===== src/rtl/int_alu_pkg.sv =====
// Shared integer-ALU definitions: default widths, CLA block size and the
// result-flag bundle produced by the subtract unit.
package int_alu_pkg;

    localparam int SUB_WIDTH = 16;   // default operand/result width
    localparam int CLA_W     = 4;    // bits per first-level lookahead block

    // Carry-in of 1 into bit 0 turns a + ~b into a - b.
    localparam logic SUB_CIN = 1'b1;

    typedef struct packed {
        logic borrow;
        logic overflow;
        logic zero;
    } sub_flags_t;

    localparam sub_flags_t FLAGS_CLR = '{borrow: 1'b0, overflow: 1'b0, zero: 1'b0};

    // Derive the subtract flags from sign bits, the final carry and the
    // all-zero test of the difference.
    function automatic sub_flags_t sub_flags(
        input logic a_msb,
        input logic b_msb,
        input logic s_msb,
        input logic carry_out,
        input logic s_is_zero
    );
        sub_flags_t f;
        f.borrow   = ~carry_out;
        f.overflow = (a_msb != b_msb) && (s_msb != a_msb);
        f.zero     = s_is_zero;
        return f;
    endfunction

endpackage


===== src/rtl/cla_sub_if.sv =====
// Operand/result bundle of the SUB functional unit. The producer side
// (master) drives operands; the unit (slave) drives the registered result.
interface cla_sub_if
    import int_alu_pkg::*;
#(
    parameter int WIDTH = SUB_WIDTH
);
    logic             in_valid;
    logic [WIDTH-1:0] a;
    logic [WIDTH-1:0] b;
    logic             out_valid;
    logic [WIDTH-1:0] s;
    logic             borrow_out;
    logic             overflow;
    logic             zero;

    modport master (
        output in_valid, a, b,
        input  out_valid, s, borrow_out, overflow, zero
    );

    modport slave (
        input  in_valid, a, b,
        output out_valid, s, borrow_out, overflow, zero
    );
endinterface


===== src/rtl/cla4.sv =====
// 4-bit carry-lookahead block. Produces the local sum for a given carry-in
// and the group propagate/generate used by the second-level lookahead.
module cla4 (
    input  logic [3:0] x,
    input  logic [3:0] y,
    input  logic       cin,
    output logic [3:0] sum,
    output logic       P,
    output logic       G
);
    logic [3:0] p_s;
    logic [3:0] g_s;
    logic [3:0] c_s;

    assign p_s = x ^ y;
    assign g_s = x & y;

    // Every internal carry is a flat sum of products of cin, p and g.
    assign c_s[0] = cin;
    assign c_s[1] = g_s[0] | (p_s[0] & cin);
    assign c_s[2] = g_s[1] | (p_s[1] & g_s[0]) | (p_s[1] & p_s[0] & cin);
    assign c_s[3] = g_s[2] | (p_s[2] & g_s[1]) | (p_s[2] & p_s[1] & g_s[0])
                  | (p_s[2] & p_s[1] & p_s[0] & cin);

    assign sum = p_s ^ c_s;

    assign P = &p_s;
    assign G = g_s[3] | (p_s[3] & g_s[2]) | (p_s[3] & p_s[2] & g_s[1])
             | (p_s[3] & p_s[2] & p_s[1] & g_s[0]);
endmodule


===== src/rtl/cla_sub.sv =====
// Registered carry-lookahead subtractor: s = a - b (two's complement) with
// borrow, signed-overflow and zero flags, one cycle of latency, one result
// per cycle.
module cla_sub
    import int_alu_pkg::*;
#(
    parameter int WIDTH = SUB_WIDTH
) (
    input  logic       clk,
    input  logic       rst_n,
    cla_sub_if.slave   bus
);
    localparam int NB = WIDTH / CLA_W;

    logic [WIDTH-1:0] b_inv_s;
    logic [WIDTH-1:0] sum_s;
    logic [NB-1:0]    grp_p_s;
    logic [NB-1:0]    grp_g_s;
    logic [NB:0]      blk_cin_s;   // [NB] is the carry out of the MSB
    sub_flags_t       flags_s;

    logic [WIDTH-1:0] s_r;
    sub_flags_t       flags_r;
    logic             out_valid_r;

    assign b_inv_s = ~bus.b;

    generate
        for (genvar k = 0; k < NB; k++) begin : g_blk
            cla4 u_cla4 (
                .x   (bus.a[k*CLA_W +: CLA_W]),
                .y   (b_inv_s[k*CLA_W +: CLA_W]),
                .cin (blk_cin_s[k]),
                .sum (sum_s[k*CLA_W +: CLA_W]),
                .P   (grp_p_s[k]),
                .G   (grp_g_s[k])
            );
        end
    endgenerate

    // Second-level lookahead: each block carry-in is an independent OR of
    // products of group G/P terms and the carry-in, never a chained carry.
    always_comb begin
        logic acc_s;
        logic term_s;
        blk_cin_s    = {(NB+1){1'b0}};
        acc_s        = 1'b0;
        term_s       = 1'b0;
        blk_cin_s[0] = SUB_CIN;
        for (int k = 1; k <= NB; k++) begin
            acc_s = 1'b0;
            for (int j = 0; j < k; j++) begin
                term_s = grp_g_s[j];
                for (int m = j + 1; m < k; m++) begin
                    term_s = term_s & grp_p_s[m];
                end
                acc_s = acc_s | term_s;
            end
            term_s = SUB_CIN;
            for (int m = 0; m < k; m++) begin
                term_s = term_s & grp_p_s[m];
            end
            blk_cin_s[k] = acc_s | term_s;
        end
    end

    assign flags_s = sub_flags(bus.a[WIDTH-1], bus.b[WIDTH-1], sum_s[WIDTH-1],
                               blk_cin_s[NB], (sum_s == {WIDTH{1'b0}}));

    // Result registers: reset clears everything (zero included), a valid
    // operand pair loads, otherwise only out_valid drops and data holds.
    always_ff @(posedge clk) begin
        if (!rst_n) begin
            s_r         <= {WIDTH{1'b0}};
            flags_r     <= FLAGS_CLR;
            out_valid_r <= 1'b0;
        end else if (bus.in_valid) begin
            s_r         <= sum_s;
            flags_r     <= flags_s;
            out_valid_r <= 1'b1;
        end else begin
            out_valid_r <= 1'b0;
        end
    end

    assign bus.s          = s_r;
    assign bus.borrow_out = flags_r.borrow;
    assign bus.overflow   = flags_r.overflow;
    assign bus.zero       = flags_r.zero;
    assign bus.out_valid  = out_valid_r;
endmodule


===== src/flat_wrapper.sv =====
// flat-port wrapper written by rule: the top's interface ports become plain ports
module cla_sub_flat import int_alu_pkg::*;
#(
    parameter int WIDTH = SUB_WIDTH
)
  (clk, rst_n, bus_in_valid, bus_a, bus_b, bus_out_valid, bus_s, bus_borrow_out, bus_overflow, bus_zero);
  cla_sub_if #(.WIDTH(WIDTH)) bus_i ();
  input  logic clk;
  input  logic rst_n;
  input wire logic [$bits(bus_i.in_valid)-1:0] bus_in_valid;
  input wire logic [$bits(bus_i.a)-1:0] bus_a;
  input wire logic [$bits(bus_i.b)-1:0] bus_b;
  output wire logic [$bits(bus_i.out_valid)-1:0] bus_out_valid;
  output wire logic [$bits(bus_i.s)-1:0] bus_s;
  output wire logic [$bits(bus_i.borrow_out)-1:0] bus_borrow_out;
  output wire logic [$bits(bus_i.overflow)-1:0] bus_overflow;
  output wire logic [$bits(bus_i.zero)-1:0] bus_zero;
  assign bus_i.in_valid = bus_in_valid;
  assign bus_i.a = bus_a;
  assign bus_i.b = bus_b;
  assign bus_out_valid = bus_i.out_valid;
  assign bus_s = bus_i.s;
  assign bus_borrow_out = bus_i.borrow_out;
  assign bus_overflow = bus_i.overflow;
  assign bus_zero = bus_i.zero;
  cla_sub #(.WIDTH(WIDTH)) u_core (.clk(clk), .rst_n(rst_n), .bus(bus_i));
endmodule

===== config.mk =====
export PLATFORM = ihp-sg13g2
export DESIGN_NAME = cla_sub_flat
export DESIGN_NICKNAME = d
export VERILOG_FILES = /design/src/rtl/int_alu_pkg.sv /design/src/rtl/cla_sub_if.sv /design/src/rtl/cla4.sv /design/src/rtl/cla_sub.sv /design/src/flat_wrapper.sv
export SDC_FILE = /design/constraint.sdc
export NUM_CORES = 1
export LEC_CHECK = 0
export ABC_AREA = 1
export ABC_CLOCK_PERIOD_IN_PS = 2170
export BUFFER_PORTS_ARGS = -buffer_cell sg13g2_buf_2
export CAP_MARGIN = 20
export CORE_UTILIZATION = 53
export DETAILED_ROUTE_END_ITERATION = 6
export PLACE_DENSITY = 0.83
export SYNTH_ARGS = -nofsm -noshare
export SYNTH_HDL_FRONTEND = slang
export SYNTH_SLANG_ARGS = --single-unit
export TNS_END_PERCENT = 100

===== constraint.sdc =====
create_clock -name clk -period 2.17 [get_ports clk]
set_clock_uncertainty 0.1 [all_clocks]
set_input_delay 0.5425 -clock clk [delete_from_list [all_inputs] [get_ports clk]]
set_output_delay 0.5425 -clock clk [all_outputs]
set_load 0.01 [all_outputs]

===== ihp-sg13g2_excerpts/config.mk =====
# From ihp-sg13g2/config.mk (excerpt)
# A value set with ?= is a default, which the design's own settings replace.
export DONT_USE_CELLS += \
sg13g2_lgcp_1 \
sg13g2_sighold \
sg13g2_slgcp_1 \
sg13g2_dfrbp_2
export IO_PLACER_V ?= Metal2
export IO_PLACER_H ?= Metal3
export MIN_ROUTING_LAYER    ?= Metal2
export MAX_ROUTING_LAYER    ?= Metal5

===== ihp-sg13g2_excerpts/tech.lef =====
# From ihp-sg13g2/lef/sg13g2_tech.lef (excerpt)
LAYER Metal2
  TYPE ROUTING ;
  DIRECTION VERTICAL ;
  PITCH 0.48 ;
  WIDTH 0.20 ;
END Metal2
LAYER Metal3
  TYPE ROUTING ;
  DIRECTION HORIZONTAL ;
  PITCH 0.42 ;
  WIDTH 0.20 ;
END Metal3
LAYER Metal4
  TYPE ROUTING ;
  DIRECTION VERTICAL ;
  PITCH 0.48 ;
  WIDTH 0.20 ;
END Metal4
LAYER Metal5
  TYPE ROUTING ;
  DIRECTION HORIZONTAL ;
  PITCH 0.42 ;
  WIDTH 0.20 ;
END Metal5
# From ihp-sg13g2/lef/sg13g2_stdcell.lef (excerpt)
SITE CoreSite
  CLASS CORE ;
  SIZE 0.48 BY 3.78 ;
END CoreSite

===== ihp-sg13g2_excerpts/setRC.tcl =====
# From ihp-sg13g2/setRC.tcl (excerpt)
# Resistance in kohm and capacitance in pF, per um of wire. Final timing uses extracted values instead.
set_layer_rc -layer Metal2 -resistance 2.53519E-03 -capacitance 1.69121E-04
set_layer_rc -layer Metal3 -resistance 1.54329E-03 -capacitance 1.82832E-04
set_layer_rc -layer Metal4 -resistance 6.31424E-04 -capacitance 1.66454E-04
set_layer_rc -layer Metal5 -resistance 6.84051E-04 -capacitance 8.57431E-05
set_wire_rc -signal -resistance 2.07259E-03 -capacitance 1.73072E-04
set_wire_rc -clock -resistance 2.48603E-03 -capacitance 1.44812E-04

===== ihp-sg13g2_excerpts/cells.lib =====
/* Excerpt of the cell library that the flow read, with its values unchanged. It holds, for a
   selection of cell families, the type with the most total area after synthesis of the first run.
   Some cells of the worst setup path after layout of the first run are included. Delay tables are
   given for some arcs of that path, cut to the rows and columns near its slews and loads. Where
   several tables fit an arc's edges, the slowest sets its delay; tables that set no delay on this
   path are left out. Further tables are examples, with their first few index points only. Other
   cells, attributes and tables are omitted. */
/* ihp-sg13g2/lib/sg13g2_stdcell_typ_1p20V_25C.lib */
library (sg13g2_stdcell_typ_1p20V_25C) {
  delay_model : table_lookup;
  capacitive_load_unit (1,pf);
  leakage_power_unit : "1pW";
  time_unit : "1ns";
  voltage_unit : "1V";
  nom_temperature : 25;
  nom_voltage : 1.2;
  operating_conditions (sg13g2_stdcell_typ_1p20V_25C) {
    process : 1;
    temperature : 25;
    voltage : 1.2;
  }
  lu_table_template (TIMING_DELAY_7x7ds1) {
    variable_1 : input_net_transition;
    variable_2 : total_output_net_capacitance;
  }
  power_lut_template (passive_POWER_7x1ds1) {
    variable_1 : input_transition_time;
  }
  cell (sg13g2_a21oi_2) {
    area : 14.5152;
    pin (Y) {
      direction : "output";
      function : "!((A1*A2)+B1)";
      timing () {
        related_pin : "A1";
        timing_sense : negative_unate;
        timing_type : combinational;
        cell_fall (TIMING_DELAY_7x7ds1) {
          index_1 ("0.0186, 0.0966");
          index_2 ("0.001, 0.0468");
          values ( \
            "0.0360945, 0.133629", \
            "0.0637239, 0.17566" \
          );
        }
      }
    }
    pin (A1) {
      direction : "input";
      capacitance : 0.00581304;
      rise_capacitance : 0.00575811;
      fall_capacitance : 0.00586796;
    }
    pin (A2) {
      direction : "input";
      capacitance : 0.00608028;
      rise_capacitance : 0.00617136;
      fall_capacitance : 0.0059892;
    }
    pin (B1) {
      direction : "input";
      capacitance : 0.00564011;
      rise_capacitance : 0.00578165;
      fall_capacitance : 0.00549856;
    }
  }
  cell (sg13g2_buf_2) {
    area : 9.072;
    pin (X) {
      direction : "output";
      function : "A";
      timing () {
        related_pin : "A";
        timing_sense : positive_unate;
        timing_type : combinational;
        cell_rise (TIMING_DELAY_7x7ds1) {
          index_1 ("0.0186, 0.0966");
          index_2 ("0.001, 0.0468, 0.078");
          values ( \
            "0.0560683, 0.126202, 0.169967", \
            "0.0935084, 0.164723, 0.20844" \
          );
        }
      }
    }
    pin (A) {
      direction : "input";
      capacitance : 0.00261926;
      rise_capacitance : 0.002663;
      fall_capacitance : 0.00257552;
    }
  }
  cell (sg13g2_dfrbpq_1) {
    area : 48.9888;
    cell_leakage_power : 510.516;
    pin (Q) {
      direction : "output";
      function : "IQ";
    }
    pin (CLK) {
      direction : "input";
      capacitance : 0.00276968;
      rise_capacitance : 0.00296935;
      fall_capacitance : 0.00253673;
      internal_power () {
        rise_power (passive_POWER_7x1ds1) {
          index_1 ("0.0186, 0.0966");
          values ( \
            "0.0110468, 0.0106605" \
          );
        }
      }
    }
    pin (D) {
      direction : "input";
      capacitance : 0.00141962;
      rise_capacitance : 0.00140953;
      fall_capacitance : 0.00142972;
    }
    pin (RESET_B) {
      direction : "input";
      capacitance : 0.00508666;
      rise_capacitance : 0.00509659;
      fall_capacitance : 0.00507838;
    }
    ff (IQ,IQN) {
      clear : "RESET_B'";
      clocked_on : "CLK";
      next_state : "D";
    }
  }
  cell (sg13g2_nand2_1) {
    area : 7.2576;
    cell_leakage_power : 81.2456;
    pin (Y) {
      direction : "output";
      function : "!(A*B)";
      timing () {
        related_pin : "B";
        timing_sense : negative_unate;
        timing_type : combinational;
        cell_fall (TIMING_DELAY_7x7ds1) {
          index_1 ("0.0186, 0.0966");
          index_2 ("0.001, 0.0234");
          values ( \
            "0.0350609, 0.128175", \
            "0.0596944, 0.16506" \
          );
        }
      }
    }
    pin (A) {
      direction : "input";
      capacitance : 0.00288593;
      rise_capacitance : 0.00292764;
      fall_capacitance : 0.00284422;
    }
    pin (B) {
      direction : "input";
      capacitance : 0.00297812;
      rise_capacitance : 0.00309603;
      fall_capacitance : 0.0028602;
    }
  }
  cell (sg13g2_nor2_1) {
    area : 7.2576;
    pin (Y) {
      direction : "output";
      function : "!(A+B)";
      timing () {
        related_pin : "A";
        timing_sense : negative_unate;
        timing_type : combinational;
        cell_fall (TIMING_DELAY_7x7ds1) {
          index_1 ("0.0966, 0.174, 0.3294");
          index_2 ("0.001, 0.0234");
          values ( \
            "0.0514367, 0.123247", \
            "0.0665129, 0.158645", \
            "0.0866908, 0.21205" \
          );
        }
      }
    }
    pin (A) {
      direction : "input";
      capacitance : 0.00304068;
      rise_capacitance : 0.00301218;
      fall_capacitance : 0.00306918;
    }
    pin (B) {
      direction : "input";
      capacitance : 0.00291906;
      rise_capacitance : 0.00299277;
      fall_capacitance : 0.00284534;
    }
  }
  cell (sg13g2_o21ai_1) {
    area : 9.072;
    cell_leakage_power : 126.64;
    pin (Y) {
      direction : "output";
      function : "!((A1+A2)*B1)";
    }
    pin (A1) {
      direction : "input";
      capacitance : 0.00337155;
      rise_capacitance : 0.00346418;
      fall_capacitance : 0.00327892;
    }
    pin (A2) {
      direction : "input";
      capacitance : 0.0033406;
      rise_capacitance : 0.00352754;
      fall_capacitance : 0.00315366;
    }
    pin (B1) {
      direction : "input";
      capacitance : 0.00320963;
      rise_capacitance : 0.00329962;
      fall_capacitance : 0.00311964;
    }
  }
  cell (sg13g2_xnor2_1) {
    area : 14.5152;
    cell_leakage_power : 194.767;
    pin (Y) {
      direction : "output";
      function : "!(A^B)";
    }
    pin (A) {
      direction : "input";
      capacitance : 0.00562179;
      rise_capacitance : 0.00565498;
      fall_capacitance : 0.0055886;
    }
    pin (B) {
      direction : "input";
      capacitance : 0.00508831;
      rise_capacitance : 0.00510961;
      fall_capacitance : 0.00506701;
    }
  }
  cell (sg13g2_xor2_1) {
    area : 14.5152;
    pin (X) {
      direction : "output";
      function : "(A^B)";
      timing () {
        related_pin : "A";
        timing_sense : positive_unate;
        timing_type : combinational;
        when : "!B";
        cell_rise (TIMING_DELAY_7x7ds1) {
          index_1 ("0.0186, 0.0966");
          index_2 ("0.001, 0.0234");
          values ( \
            "0.0718354, 0.20564", \
            "0.108702, 0.241829" \
          );
        }
      }
    }
    pin (A) {
      direction : "input";
      capacitance : 0.00574527;
      rise_capacitance : 0.00581365;
      fall_capacitance : 0.00567688;
    }
    pin (B) {
      direction : "input";
      capacitance : 0.00513561;
      rise_capacitance : 0.00521677;
      fall_capacitance : 0.00505445;
    }
  }
}

# == After elaboration in Yosys (flattened, before gate mapping) ==
# Cells that the tools add are included.
# word_totals
wordCells,136
input_bits,35
regBits,20
# op_classes
n_mux,1
n_eq_ne,2
n_reduce_logical,6
bitwise,122
# ops
operator,count
$and A1 B1 Y1,62
$or A1 B1 Y1,46
$xor A4 B4 Y4,8
$and A4 B4 Y4,4
$logic_not A16 Y1,1
$not A16 Y16,1
$reduce_and A4 Y1,4
$ne A1 B1 Y1,2
$logic_and A1 B1 Y1,1
$mux W1,1
$not A1 Y1,1

# == Logic depth before layout (Yosys ltp) ==
# Gate-level depths: netlist of the first run.
# depth
word_depth,16
ltp_mapped,21
mapped_depth_nobuf,21

# == Cells and area by module ==
# Synthesis of the first run repeated with hierarchy kept, for this count alone.
# unflattened
hier_cells,267
area_unflattened_um2,3070.0
# modules_own_cells
mod,instances,cells_per_inst,area_each_um2
cla_sub,1,123,1821.7
cla4,4,36,312.1

# == Worst setup path before layout of the first run ==
# Ideal clock, no wire load.
# synth_timing
path_type,input -> register
startpoint,input port bus_b[2]
endpoint,register u_core.flags_r (netlist bit u_core.bus.borrow_out)
stages,16
setup_ns,0.120
arrival_ns,1.614
setup_slack_ns,0.335
n_path_buf,0
path_cell_list,xor2_1 > nor2_1 > nand2_1 > nand2_2 > nand2_2 > nand3_1 > nand2_2 > nand2_2 > nand2_1 > nand3_1 > nor2_2 > nand3_1 > nor2b_2 > nand2_2 > nand2_2 > a21oi_2
# synth_via
elab_chain_len,14
elab_cells_between_ends,23
# synth_rtl
item,line_no,rtl
"start, declared",flat_wrapper.sv:12,input wire logic [$bits(bus_i.b)-1:0] bus_b;
$not A16 Y16 (*),cla_sub.sv:26,assign b_inv_s = ~bus.b;
$and A4 B4 Y4 or $xor A4 B4 Y4 (tied branches),"cla4.sv:16, cla4.sv:15",
"$and A1 B1 Y1, on equally long branches","cla4.sv:28, cla4.sv:29",
"$or A1 B1 Y1, or another cell as far along",cla4.sv:28,assign G = g_s[3] | (p_s[3] & g_s[2]) | (p_s[3] & p_s[2] & g_s[1])
$or A1 B1 Y1 or $and A1 B1 Y1 (tied branches),"cla4.sv:28, cla4.sv:29",
$or A1 B1 Y1,cla4.sv:29,| (p_s[3] & p_s[2] & p_s[1] & g_s[0]);
$and A1 B1 Y1 (3 in series),cla_sub.sv:55,term_s = term_s & grp_p_s[m];
$or A1 B1 Y1 (3 in series),cla_sub.sv:57,acc_s = acc_s | term_s;
$or A1 B1 Y1 (*),cla_sub.sv:63,blk_cin_s[k] = acc_s | term_s;
$not A1 Y1 (*),int_alu_pkg.sv:29,f.borrow = ~carry_out;
"end signal, assigned",cla_sub.sv:79,flags_r <= flags_s;
"end, declared",cla_sub.sv:23,sub_flags_t flags_r;
# Mark *: on every way between the ends. The rest lies on a longest branch, timed or not.
# A chain may end at the register's enable or synchronous reset.

# == Worst setup path in the final report of the first run ==
# layout_timing
startpoint,input port bus_b[3]
endpoint,register u_core.flags_r (netlist bit u_core.bus.borrow_out)
# layout_via
elab_chain_len,14
elab_cells_between_ends,23
# layout_rtl
item,line_no,rtl
$not A16 Y16 (*),cla_sub.sv:26,
$xor A4 B4 Y4,cla4.sv:15,assign p_s = x ^ y;
"$and A1 B1 Y1, on equally long branches","cla4.sv:28, cla4.sv:29",
"$or A1 B1 Y1, or another cell as far along",cla4.sv:28,
$or A1 B1 Y1 or $and A1 B1 Y1 (tied branches),"cla4.sv:28, cla4.sv:29",
$or A1 B1 Y1,cla4.sv:29,
$and A1 B1 Y1 (3 in series),cla_sub.sv:55,
$or A1 B1 Y1 (3 in series),cla_sub.sv:57,
$or A1 B1 Y1 (*),cla_sub.sv:63,
$not A1 Y1 (*),int_alu_pkg.sv:29,
# Marks and branches as above.

# == The excerpt's cells in the synthesized netlist of the first run ==
# synth_cells_by_type
cell_type,count,area_um2
dfrbpq_1,20,979.8
nand2_1,40,290.3
xnor2_1,13,188.7
o21ai_1,20,181.4
nor2_1,21,152.4
xor2_1,3,43.5
a21oi_2,2,29.0
types not in the excerpt (16),118,1008.7
all cells,237,2873.9

# == Worst setup path after layout of the first run, arc by arc ==
# With extracted wires. A load is pins plus wire; the timer also models wire resistance, so a delay can differ from the table's value at that load.
# layout_launch
path_type,input -> register
port_arrival_ns,0.5425
# layout_path_arcs
cell_type,pins,edges,wire_delay_in_ns,input_slew_ns,fanout,output_load_pF,cell_delay_ns
buf_2,A to X,rise to rise,0.0000,0.0000,3,0.0140,0.0669
xor2_1,A to X,rise to rise,0.0001,0.0381,3,0.0156,0.1681
nor2_1,A to Y,rise to fall,0.0002,0.1518,1,0.0040,0.0739
nand2_1,A to Y,fall to rise,0.0000,0.0473,1,0.0080,0.0528
nand2_2,A to Y,rise to fall,0.0001,0.0485,2,0.0099,0.0568
nand2_2,A to Y,fall to rise,0.0001,0.0472,2,0.0078,0.0384
nand3_1,A to Y,rise to fall,0.0000,0.0319,4,0.0261,0.2024
nand2_2,A to Y,fall to rise,0.0002,0.2309,2,0.0130,0.0859
nand3_1,A to Y,rise to fall,0.0001,0.0698,1,0.0090,0.1120
nand2_1,B to Y,fall to rise,0.0002,0.1196,2,0.0095,0.0896
nand2_1,B to Y,rise to fall,0.0001,0.0671,1,0.0062,0.0737
nor2_2,B to Y,fall to rise,0.0000,0.0513,1,0.0060,0.0560
nand3_1,A to Y,rise to fall,0.0001,0.0480,1,0.0066,0.0890
nor2b_2,A to Y,fall to rise,0.0001,0.0799,1,0.0066,0.0650
nand2_2,A to Y,rise to fall,0.0001,0.0549,2,0.0126,0.0655
nand2_2,A to Y,fall to rise,0.0001,0.0534,1,0.0076,0.0398
a21oi_2,A1 to Y,rise to fall,0.0001,0.0345,1,0.0031,0.0464
# layout_path_end
arrival_ns,1.9262
t_required_ns,2.1415
setup_slack_ns,0.2153

==> metrics.txt, run 1 <==
RD Place Congestion=0.483; antenna-violating nets left=0; Buffers on Ports=54; Sum Neg Setup Slack=0 ps; synth warn=1; Seq/Total Area, Yosys=0.341; DR vias=approximately 1,600; FF-to-FF Start=u_core.bus.s[6]$_SDFFE_PN0P_; row count=19; proportion of layout cells with a drive suffix above 1=0.289; wl on Metal2=3100 µm; Die Span Y=~110 µm; clk buf depth=2; fin nets=352; TritonCTS clock tree=built; CP endpoint kind=register; CTS sink cnt=20; max-fanout violation count=0; GR Overflow Total=0; Max Fclk=512 MHz; CTS resizes=0; # setup viols final=0; P per Cell Area=259 mW/mm²; fin crit share=0.901; Placed Cells=310; leak pwr=119 nW; Critical Path RT=2140 ps; Worst VDD drop=a little under 6 mV; DRT Wirelength=5550 µm; critical path class=in -> reg; Antenna diodes=0; Clock Latency Late Sink=180 ps; root buffer cell=buf_4; hold_sp=u_core.bus.s[5]$_SDFFE_PN0P_; Area Growth Syn to Fin=24.4%; initial drt markers=83; Worst Tran Pin Value=319 ps; RSZ-0062 raised after global routing=false; htree depth=2; CP arrival=1930 ps; Synth Cell Area=0.00287 mm²; routed wl Metal3=~2300 µm; Worst-path clk slew=40 ps; Placeable Area=0.00524 mm²; DRT Pass-1 Iters=4; vias in the first global route=between 1,500 and 2,000; total track usage=0.0666; most frequent cells in the layout=54 x buf_2, 40 x nand2_1, 32 x inv_1; CTS buffer count=5; Synth area leader=dfrbpq_1; most common cell after layout, fill and taps aside=buf_2; synthesis-stage register bit count=20; postcts setup bufs=0; worst-path maximum fanout=4; wire length per cell=17.6 µm; total power=between 0.9 and 1 mW; minimum clock period=1950 ps; Hold EP=u_core.bus.s[5]$_SDFFE_PN0P_; # hold bufs at CTS=0; Worst slew margin=0.873; status=finished, final reports clean; Max Cap Viol=0; Final Hold Viols=0; largest net degree at the start of global routing=9; Ports=55; R2R cell count=2; Hold Path Depth=2; worst reg2reg path endpoint=u_core.bus.s[6]$_SDFFE_PN0P_; first-pass GRT wire length=9140 µm; Gate Count Post-Synth=237; Synth area leaders=dfrbpq_1 34%, nand2_1 10%, nand2_2 7.2%, xnor2_1 6.6%, o21ai_1 6.3%; Slew Limit Fails=0; post-synth top area share=0.341; startpoint types=input port; chip width=between 100 and 150 µm; hold slack=206 ps; Tapcells=0; Worst Hold Class=reg -> reg; Remaining DRCs=0; Routed Metal4 length=between 100 and 150 µm; Via density=5.03; Yosys cell types=23; initial antenna violation count=0; Initial Util=0.548; die area=between 0.01 and 0.015 mm²; Layout Cells excl Fill=roughly 320; R2R Setup Slk=1590 ps; Post-DP HPWL=4750 µm; synthesized area per cell=12.1 µm²
[Yosys cell counts]
cell,instances
a21oi_1,19
a21oi_2,2
a221oi_1,2
a22oi_1,3
and2_1,3
buf_1,6
dfrbpq_1,20
inv_1,32
inv_2,2
nand2_1,40
nand2_2,19
nand2b_1,6
nand3_1,9
nor2_1,21
nor2_2,7
nor2b_1,5
nor2b_2,2
nor3_1,1
o21ai_1,20
or2_1,1
tiehi,1
xnor2_1,13
xor2_1,3
[final cells by class]
class                           count  area (µm²)
Multi-Input combinational cell    176        1650
Clock buffer                        5        72.6
Tie cell                           20         145
Inverter                           34         189
Timing Repair Buffer               60         533
Sequential cell                    20         980
Fill cell                         299        1670
[worst max-delay path: stages]
cell	delay, ps
buf_2	70
xor2_1	170
nor2_1	70
nand2_1	50
nand2_2	60
nand2_2	40
nand3_1	200
nand2_2	90
nand3_1	110
nand2_1	90
nand2_1	70
nor2_2	60
nand3_1	90
nor2b_2	60
nand2_2	70
nand2_2	40
a21oi_2	50
[metal layers]
layer	vias up	part of all wire	track usage
Metal5	-	0	0
Metal4	0	0.021	0
Metal3	17	0.42	0.100
Metal2	671	0.56	0.176
Metal1	895	-	-
[registers in the layout (all words and copies together) (netlist names)]
name,cells
u_core.bus.borrow_out,1
u_core.bus.out_valid,1
u_core.bus.overflow,1
u_core.bus.s,16
u_core.bus.zero,1
[how the worst max path moves through the flow]
stage / startpoint / end / slack [ps] / cells after the start
after global placement: bus_a[2] / u_core.bus.borrow_out$_SDFFE_PN0P_ / 120 / 17
after detailed placement: bus_a[2] / u_core.bus.borrow_out$_SDFFE_PN0P_ / 60 / 17
after floorplan: bus_b[2] / u_core.bus.borrow_out$_SDFFE_PN0P_ / 340 / 16
after global routing: bus_a[2] / u_core.bus.borrow_out$_SDFFE_PN0P_ / 100 / 17
after CTS: bus_a[2] / u_core.bus.borrow_out$_SDFFE_PN0P_ / 240 / 17
final: bus_b[3] / u_core.bus.borrow_out$_SDFFE_PN0P_ / 220 / 17
[report_power, final]
part / internal, mW / switching [mW] / total, mW
combinational: 0.0935 / 0.123 / 0.217
sequential: 0.535 / 0.00986 / 0.545
clock: 0.0846 / 0.0776 / 0.162
[cells by family (layout without fill, tap and decap cells)]
| family | count (synthesis) | in the layout | synth area share |
|---|---|---|---|
| and+or+nand+nor | 114 | 114 | 0.340 |
| buffers and inverters | 40 | 99 | 0.0808 |
| DFF | 20 | 20 | 0.341 |
| xor gates and xnor gates | 16 | 16 | 0.0808 |
| other | 1 | 20 | 0.00253 |
| AOI/OAI and AO/OA | 46 | 46 | 0.155 |
[metrics by stage]
| step | cell area (µm²) | setup slack, ps | utilization |
|---|---|---|---|
| 2_1_floorplan | 3010 | 335 | - |
| 3_3_place_gp | 3500 | 123 | 0.668 |
| 3_5_place_dp | 3500 | 63.9 | 0.668 |
| 4_1_cts | 3570 | 240 | 0.682 |
| 5_1_grt | 3570 | 101 | 0.682 |
| 6_report | 3570 | 215 | 0.682 |
Note: power is estimated with default switching activity, not from simulation.
==> run 2, diff against run 1 <==
--- a/config.mk
+++ b/config.mk
@@ -5,13 +5,13 @@
 export SDC_FILE = /design/constraint.sdc
 export NUM_CORES = 1
 export LEC_CHECK = 0
-export ABC_AREA = 1
+export ABC_AREA = 0
 export ABC_CLOCK_PERIOD_IN_PS = 2170
 export BUFFER_PORTS_ARGS = -buffer_cell sg13g2_buf_2
 export CAP_MARGIN = 20
-export CORE_UTILIZATION = 53
+export CORE_UTILIZATION = 55
 export DETAILED_ROUTE_END_ITERATION = 6
-export PLACE_DENSITY = 0.83
+export PLACE_DENSITY = 0.84
 export SYNTH_ARGS = -nofsm -noshare
 export SYNTH_HDL_FRONTEND = slang
 export SYNTH_SLANG_ARGS = --single-unit
==> run 2 against run 1 <==
Wire length rose by 21%. Sequential power barely moved. Critical path type unchanged. Final area rose by 11%. Sequential share of layout area fell by 2.7 points. Largest power group unchanged.
==> metrics.txt, run 2 <==
status=finished, final reports clean (unchanged); total power=0.956 mW (was 0.924 mW); initial antenna violation count=0 (unchanged); Synth Cell Area=0.00323 mm² (was 0.00287 mm²); vias in the first global route=1,890 (was 1,665); wl on Metal2=3450 µm (was 3100 µm); minimum clock period=2030 ps (was 1950 ps); hold_sp=u_core.bus.s[11]$_SDFFE_PN0P_ (was u_core.bus.s[5]$_SDFFE_PN0P_); most common cell after layout, fill and taps aside=buf_2 (unchanged); worst reg2reg path endpoint=u_core.bus.s[13]$_SDFFE_PN0P_ (was u_core.bus.s[6]$_SDFFE_PN0P_); most frequent cells in the layout=54 x buf_2, 29 x nand2_1, 29 x a21oi_1 (was 54 x buf_2, 40 x nand2_1, 32 x inv_1); FF-to-FF Start=u_core.bus.s[13]$_SDFFE_PN0P_ (was u_core.bus.s[6]$_SDFFE_PN0P_); Post-DP HPWL=5770 µm (was 4750 µm); Area Growth Syn to Fin=22.7% (was 24.4%); wire length per cell=19.8 µm (was 17.6 µm); Routed Metal4 length=179 µm (was 114 µm); CTS buffer count=5 (unchanged); Slew Limit Fails=0 (unchanged); largest family of logic cells by synthesized area=simple AND/OR/NAND/NOR gates (unchanged); proportion of layout cells with a drive suffix above 1=0.190 (was 0.289); Tapcells=0 (unchanged); Remaining DRCs=0 (unchanged); Worst-path clk slew=40 ps (about the same); DRT Wirelength=6690 µm (was 5550 µm); CTS resizes=0 (unchanged); fin crit share=0.937 (was 0.901); # hold bufs at CTS=0 (unchanged); synthesis-stage register bit count=20 (unchanged); dominant synthesized flop cell=dfrbpq_1 (unchanged); Max Fclk=492 MHz (was 512 MHz); critical path class=in -> reg (unchanged); chip width=112 µm (was 109 µm); Seq/Total Area, Yosys=0.303 (was 0.341); Critical Path RT=2140 ps (about the same); R2R cell count=3 (was 2); simple-gate area share of the yosys netlist=0.337 (was 0.340); cell area after layout=0.00397 mm² (was 0.00357 mm²); # setup viols final=0 (unchanged); final core utilization=0.724 (was 0.682); R2R Setup Slk=1540 ps (was 1590 ps); Hold Path Depth=2 (unchanged); DRT Pass-1 Iters=4 (unchanged); antenna-violating nets left=0 (unchanged); Via density=5.69 (was 5.03); GR Overflow Total=0 (unchanged); total track usage=0.0751 (was 0.0666); CP arrival=2000 ps (was 1930 ps); initial drt markers=143 (was 83); post-synthesis mux area share=0.0112 (was 0); Synth area leaders=dfrbpq_1 30%, a21oi_1 8.1%, nand2_1 6.5%, xor2_1 6.3%, o21ai_1 5.6% (was dfrbpq_1 34%, nand2_1 10%, nand2_2 7.2%, xnor2_1 6.6%, o21ai_1 6.3%); RSZ-0062 raised after global routing=false (unchanged); leak pwr=114 nW (was 119 nW); max FFs per register=16 (unchanged); row count=19 (unchanged); Filler Cell Count=279 (was 299); largest net degree at the start of global routing=9 (unchanged); max-fanout violation count=0 (unchanged); htree depth=2 (unchanged); CP endpoint kind=register (unchanged); Worst Tran Pin Value=368 ps (was 319 ps); Worst Hold Class=reg -> reg (unchanged); TritonCTS clock tree=built (unchanged); Final Hold Viols=0 (unchanged); Clock Latency Late Sink=180 ps (about the same); Initial Util=0.590 (was 0.548); fin nets=374 (was 352); Ports=55 (unchanged); clk buf depth=2 (unchanged); Layout Cells excl Fill=337 (was 315); routed wl Metal3=3060 µm (was 2330 µm); xor-xnor portion of the synthesized cell area=0.112 (was 0.0808); CTS sink cnt=20 (unchanged); die area=0.0125 mm² (was 0.0118 mm²); Die Span Y=112 µm (was 109 µm); synthesized area per cell=12.7 µm² (was 12.1 µm²); Placeable Area=0.00548 mm² (was 0.00524 mm²); RD Place Congestion=0.514 (was 0.483); synth warn=1 (unchanged); post-synth top area share=0.303 (was 0.341); worst-path maximum fanout=8 (was 4); DR vias=1,919 (was 1,583); top cells by count, synth=29 x a21oi_1, 29 x nand2_1, 21 x nor2_1 (was 40 x nand2_1, 32 x inv_1, 21 x nor2_1); Sum Neg Setup Slack=0 ps (unchanged); placed inst area=0.00389 mm² (was 0.00350 mm²); Antenna diodes=0 (unchanged); Placed Cells=332 (was 310); startpoint types=input port (unchanged); Compound-Gate Fraction of Synth Area=0.194 (was 0.155); first-pass GRT wire length=10,600 µm (was 9140 µm); Synth area leader=dfrbpq_1 (unchanged); Worst slew margin=0.853 (was 0.873); Buffers on Ports=54 (unchanged); Hold EP=u_core.bus.s[11]$_SDFFE_PN0P_ (was u_core.bus.s[5]$_SDFFE_PN0P_); Gate Count Post-Synth=254 (was 237); postcts setup bufs=0 (unchanged); Yosys cell types=28 (was 23); Worst VDD drop=1.14 mV (was 5.87 mV); root buffer cell=buf_4 (unchanged); P per Cell Area=241 mW/mm² (was 259 mW/mm²); Max Cap Viol=0 (unchanged)
-- run 2: cell count changes in the layout (fill, tap and decap cells not counted), sizes merged, moves of 8 or more --
| cell | previous run | this run |
|---|---|---|
| a21oi | 21 | 29 |
| inv | 34 | 15 |
| nand2 | 59 | 29 |
| nand2b | 6 | 14 |
| xor2 | 3 | 14 |
-- run 2: layout make-up --
cell class | instances | area (µm²) | share of cell area
multi-input combinational | 212 | 2120 | 0.534
inverter | 15 | 81.6 | 0.0206
sequential | 20 | 980 | 0.247
timing repair buffer | 65 | 570 | 0.144
tie | 20 | 145 | 0.0366
clock buffer | 5 | 72.6 | 0.0183
-- run 2: logic make-up (layout without fill, tap and decap cells) --
group | count (synthesis) | after routing
simple gates | 122 | 122
other cells | 1 | 20
flops | 20 | 20
mux | 2 | 2
compound gates | 63 | 63
buf+inv | 21 | 85
xor+xnor | 25 | 25
-- run 2: metal layers --
metal,vias to the layer above,track usage,share of wire
Metal1,1040,-,-
Metal2,838,0.182,0.52
Metal3,41,0.125,0.46
Metal4,0,0,0.027
Metal5,-,0,0
-- run 2: critical path: stages --
cell      delay [ps]
buf_2             80
nor2b_2          100
a221oi_1         190
and4_2           260
o21ai_1          210
nand3_1           80
nand3_1          100
nor4_2           140
and4_1           200
a21o_1           100
-- run 2: worst max-delay path by stage --
| stage | startpoint | to | slack, ps |
|---|---|---|---|
| 2_1_floorplan | bus_b[0] | u_core.bus.zero$_SDFFE_PN0P_ | 220 |
| 3_3_place_gp | bus_b[1] | u_core.bus.zero$_SDFFE_PN0P_ | 50 |
| 3_5_place_dp | bus_b[1] | u_core.bus.zero$_SDFFE_PN0P_ | -50 |
| 4_1_cts | bus_b[1] | u_core.bus.zero$_SDFFE_PN0P_ | 140 |
| 5_1_grt | bus_b[1] | u_core.bus.zero$_SDFFE_PN0P_ | 30 |
| 6_report | bus_b[1] | u_core.bus.zero$_SDFFE_PN0P_ | 140 |
-- run 2: power by group --
group          total [mW]  switching [mW]  internal [mW]
logic               0.253           0.138          0.114
clock network       0.157          0.0728         0.0844
registers           0.546         0.00908          0.537
total               0.956           0.220          0.735
-- run 2: per-stage QoR --
step           setup slack (ps)  hold slack [ps]
6_report                    136              199
5_1_grt                    32.7              214
4_1_cts                     138              204
3_5_place_dp              -54.0              192
3_3_place_gp               53.2              182
2_1_floorplan               224              197
==> run 3, diff against run 2 <==
--- a/config.mk
+++ b/config.mk
@@ -11,6 +11,7 @@
 export CAP_MARGIN = 20
 export CORE_UTILIZATION = 55
 export DETAILED_ROUTE_END_ITERATION = 6
+export MAX_ROUTING_LAYER = Metal4
 export PLACE_DENSITY = 0.84
 export SYNTH_ARGS = -nofsm -noshare
 export SYNTH_HDL_FRONTEND = slang
==> run 3 against run 2 <==
Final area unchanged. Sequential share of layout area did not move. Core utilization unchanged. Clock-buffer cell count is the same. Power about the same. Final cell count stayed put. Register-to-register slack about the same. Wire length increased by 0.13%. Clock power barely moved. Via count hardly changed. Critical path type unchanged.
==> metrics.txt, run 3 (same netlist as run 2, synthesis figures left out) <==
Filler Cell Count=279 (unchanged); Initial Util=0.590 (unchanged); Placed Cells=332 (unchanged); largest net degree at the start of global routing=9 (unchanged); GR Overflow Total=0 (unchanged); Via density=5.69 (about the same); Remaining DRCs=0 (unchanged); startpoint types=input port (unchanged); P per Cell Area=241 mW/mm² (about the same); worst-path maximum fanout=8 (unchanged); clock power share=0.165 (about the same); Post-DP HPWL=5770 µm (unchanged); vias in the first global route=1,908 (was 1,890); Sequential Power Share=0.571 (about the same); Critical Path Start=bus_b[1] (unchanged); chip width=112 µm (unchanged); clk buf depth=2 (unchanged); initial antenna violation count=0 (unchanged); # hold bufs at CTS=0 (unchanged); Worst VDD drop=1.14 mV (about the same); CTS sink cnt=20 (unchanged); Final Hold Viols=0 (unchanged); wire length per cell=19.9 µm (was 19.8 µm); die area=0.0125 mm² (unchanged); Hold Path Depth=2 (unchanged); Buffers on Ports=54 (unchanged); Clock Latency Late Sink=180 ps (about the same); fin crit share=0.938 (was 0.937); Hold EP=u_core.bus.s[11]$_SDFFE_PN0P_ (unchanged); critical path class=in -> reg (unchanged); TritonCTS clock tree=built (unchanged); most common cell after layout, fill and taps aside=buf_2 (unchanged); Psw=0.221 mW (was 0.220 mW); antenna-violating nets left=0 (unchanged); DR vias=1,918 (was 1,919); Ports=55 (unchanged); combinational share of power=0.265 (was 0.264); Critical Path RT=2140 ps (about the same); status=finished, final reports clean (unchanged); Max Cap Viol=0 (unchanged); Worst slew margin=0.854 (was 0.853); first-pass GRT wire length=10,600 µm (unchanged); Antenna diodes=0 (unchanged); max-fanout violation count=0 (unchanged); most frequent cells in the layout=54 x buf_2, 29 x nand2_1, 29 x a21oi_1 (unchanged); CTS resizes=0 (unchanged); CP endpoint kind=register (unchanged); htree depth=2 (unchanged); Worst Hold Class=reg -> reg (unchanged); proportion of layout cells with a drive suffix above 1=0.190 (unchanged); # setup viols final=0 (unchanged); Area Growth Syn to Fin=22.7% (unchanged); hold slack=200 ps (was 199 ps); Worst Tran Pin Value=367 ps (was 368 ps); Tapcells=0 (unchanged); R2R cell count=3 (unchanged); DRT Pass-1 Iters=4 (unchanged); Die Span Y=112 µm (unchanged); wl on Metal2=3390 µm (was 3450 µm); Slew Limit Fails=0 (unchanged); FF-to-FF Start=u_core.bus.s[13]$_SDFFE_PN0P_ (unchanged); worst reg2reg path endpoint=u_core.bus.s[13]$_SDFFE_PN0P_ (unchanged); hold_sp=u_core.bus.s[11]$_SDFFE_PN0P_ (unchanged); root buffer cell=buf_4 (unchanged); RD Place Congestion=0.640 (was 0.514); Placeable Area=0.00548 mm² (unchanged); Worst-path clk slew=40 ps (about the same); initial drt markers=131 (was 143); row count=19 (unchanged); leak pwr=114 nW (unchanged); internal power=0.735 mW (about the same); routed wl Metal3=3110 µm (was 3060 µm); Layout Cells excl Fill=337 (unchanged); DRT Wirelength=6700 µm (was 6690 µm); total power=0.956 mW (about the same); Switching Fraction=0.231 (about the same); RSZ-0062 raised after global routing=false (unchanged); CP arrival=2000 ps (about the same); postcts setup bufs=0 (unchanged); CTS buffer count=5 (unchanged); R2R Setup Slk=1550 ps (was 1540 ps); Max Fclk=491 MHz (was 492 MHz); max FFs per register=16 (unchanged); fin nets=374 (unchanged); minimum clock period=2040 ps (was 2030 ps); total track usage=0.105 (was 0.0751); Routed Metal4 length=192 µm (was 179 µm)
run 3: final cells by class:
type | count | area, µm² | area share
clock buffers | 5 | 72.6 | 0.0183
repair buffers | 65 | 570 | 0.144
multi-input cells | 212 | 2120 | 0.534
inverters | 15 | 81.6 | 0.0206
flip-flops and latches | 20 | 980 | 0.247
tie cells | 20 | 145 | 0.0366
run 3: worst max path at each step:
stage,to,slack [ps],cells past startpoint
3_3_place_gp,u_core.bus.zero$_SDFFE_PN0P_,50,10
6_report,u_core.bus.zero$_SDFFE_PN0P_,130,10
5_1_grt,u_core.bus.zero$_SDFFE_PN0P_,30,10
4_1_cts,u_core.bus.zero$_SDFFE_PN0P_,140,10
3_5_place_dp,u_core.bus.zero$_SDFFE_PN0P_,-50,10
2_1_floorplan,u_core.bus.zero$_SDFFE_PN0P_,220,10
run 3: stage by stage:
step                setup slack, ps  utilization  TNS (ps)  cell area, µm²
floorplan                       224            -         0            3370
global placement               53.2        0.710         0            3890
detailed placement            -54.0        0.710     -69.7            3890
CTS                             138        0.724         0            3970
global route                   32.7        0.724         0            3970
finish                          134        0.724         0            3970
run 3: critical path: stages:
cell	delay [ps]
buf_2	80
nor2b_2	100
a221oi_1	190
and4_2	260
o21ai_1	210
nand3_1	80
nand3_1	100
nor4_2	140
and4_1	200
a21o_1	100
run 3: power by group through the flow:
stage	clock (mW)	sequential, mW	combinational, mW
finish	0.157	0.546	0.253
detailed placement	0	0.551	0.251
global placement	0	0.551	0.246
CTS	0.162	0.546	0.252
global route	0.177	0.548	0.282
floorplan	0	0.556	0.154
run 3: routing by layer:
metal	up-vias	GRT usage	share of wire
Metal5	-	-	0
Metal4	0	0	0.029
Metal3	38	0.125	0.46
Metal2	841	0.182	0.51
Metal1	1039	-	-
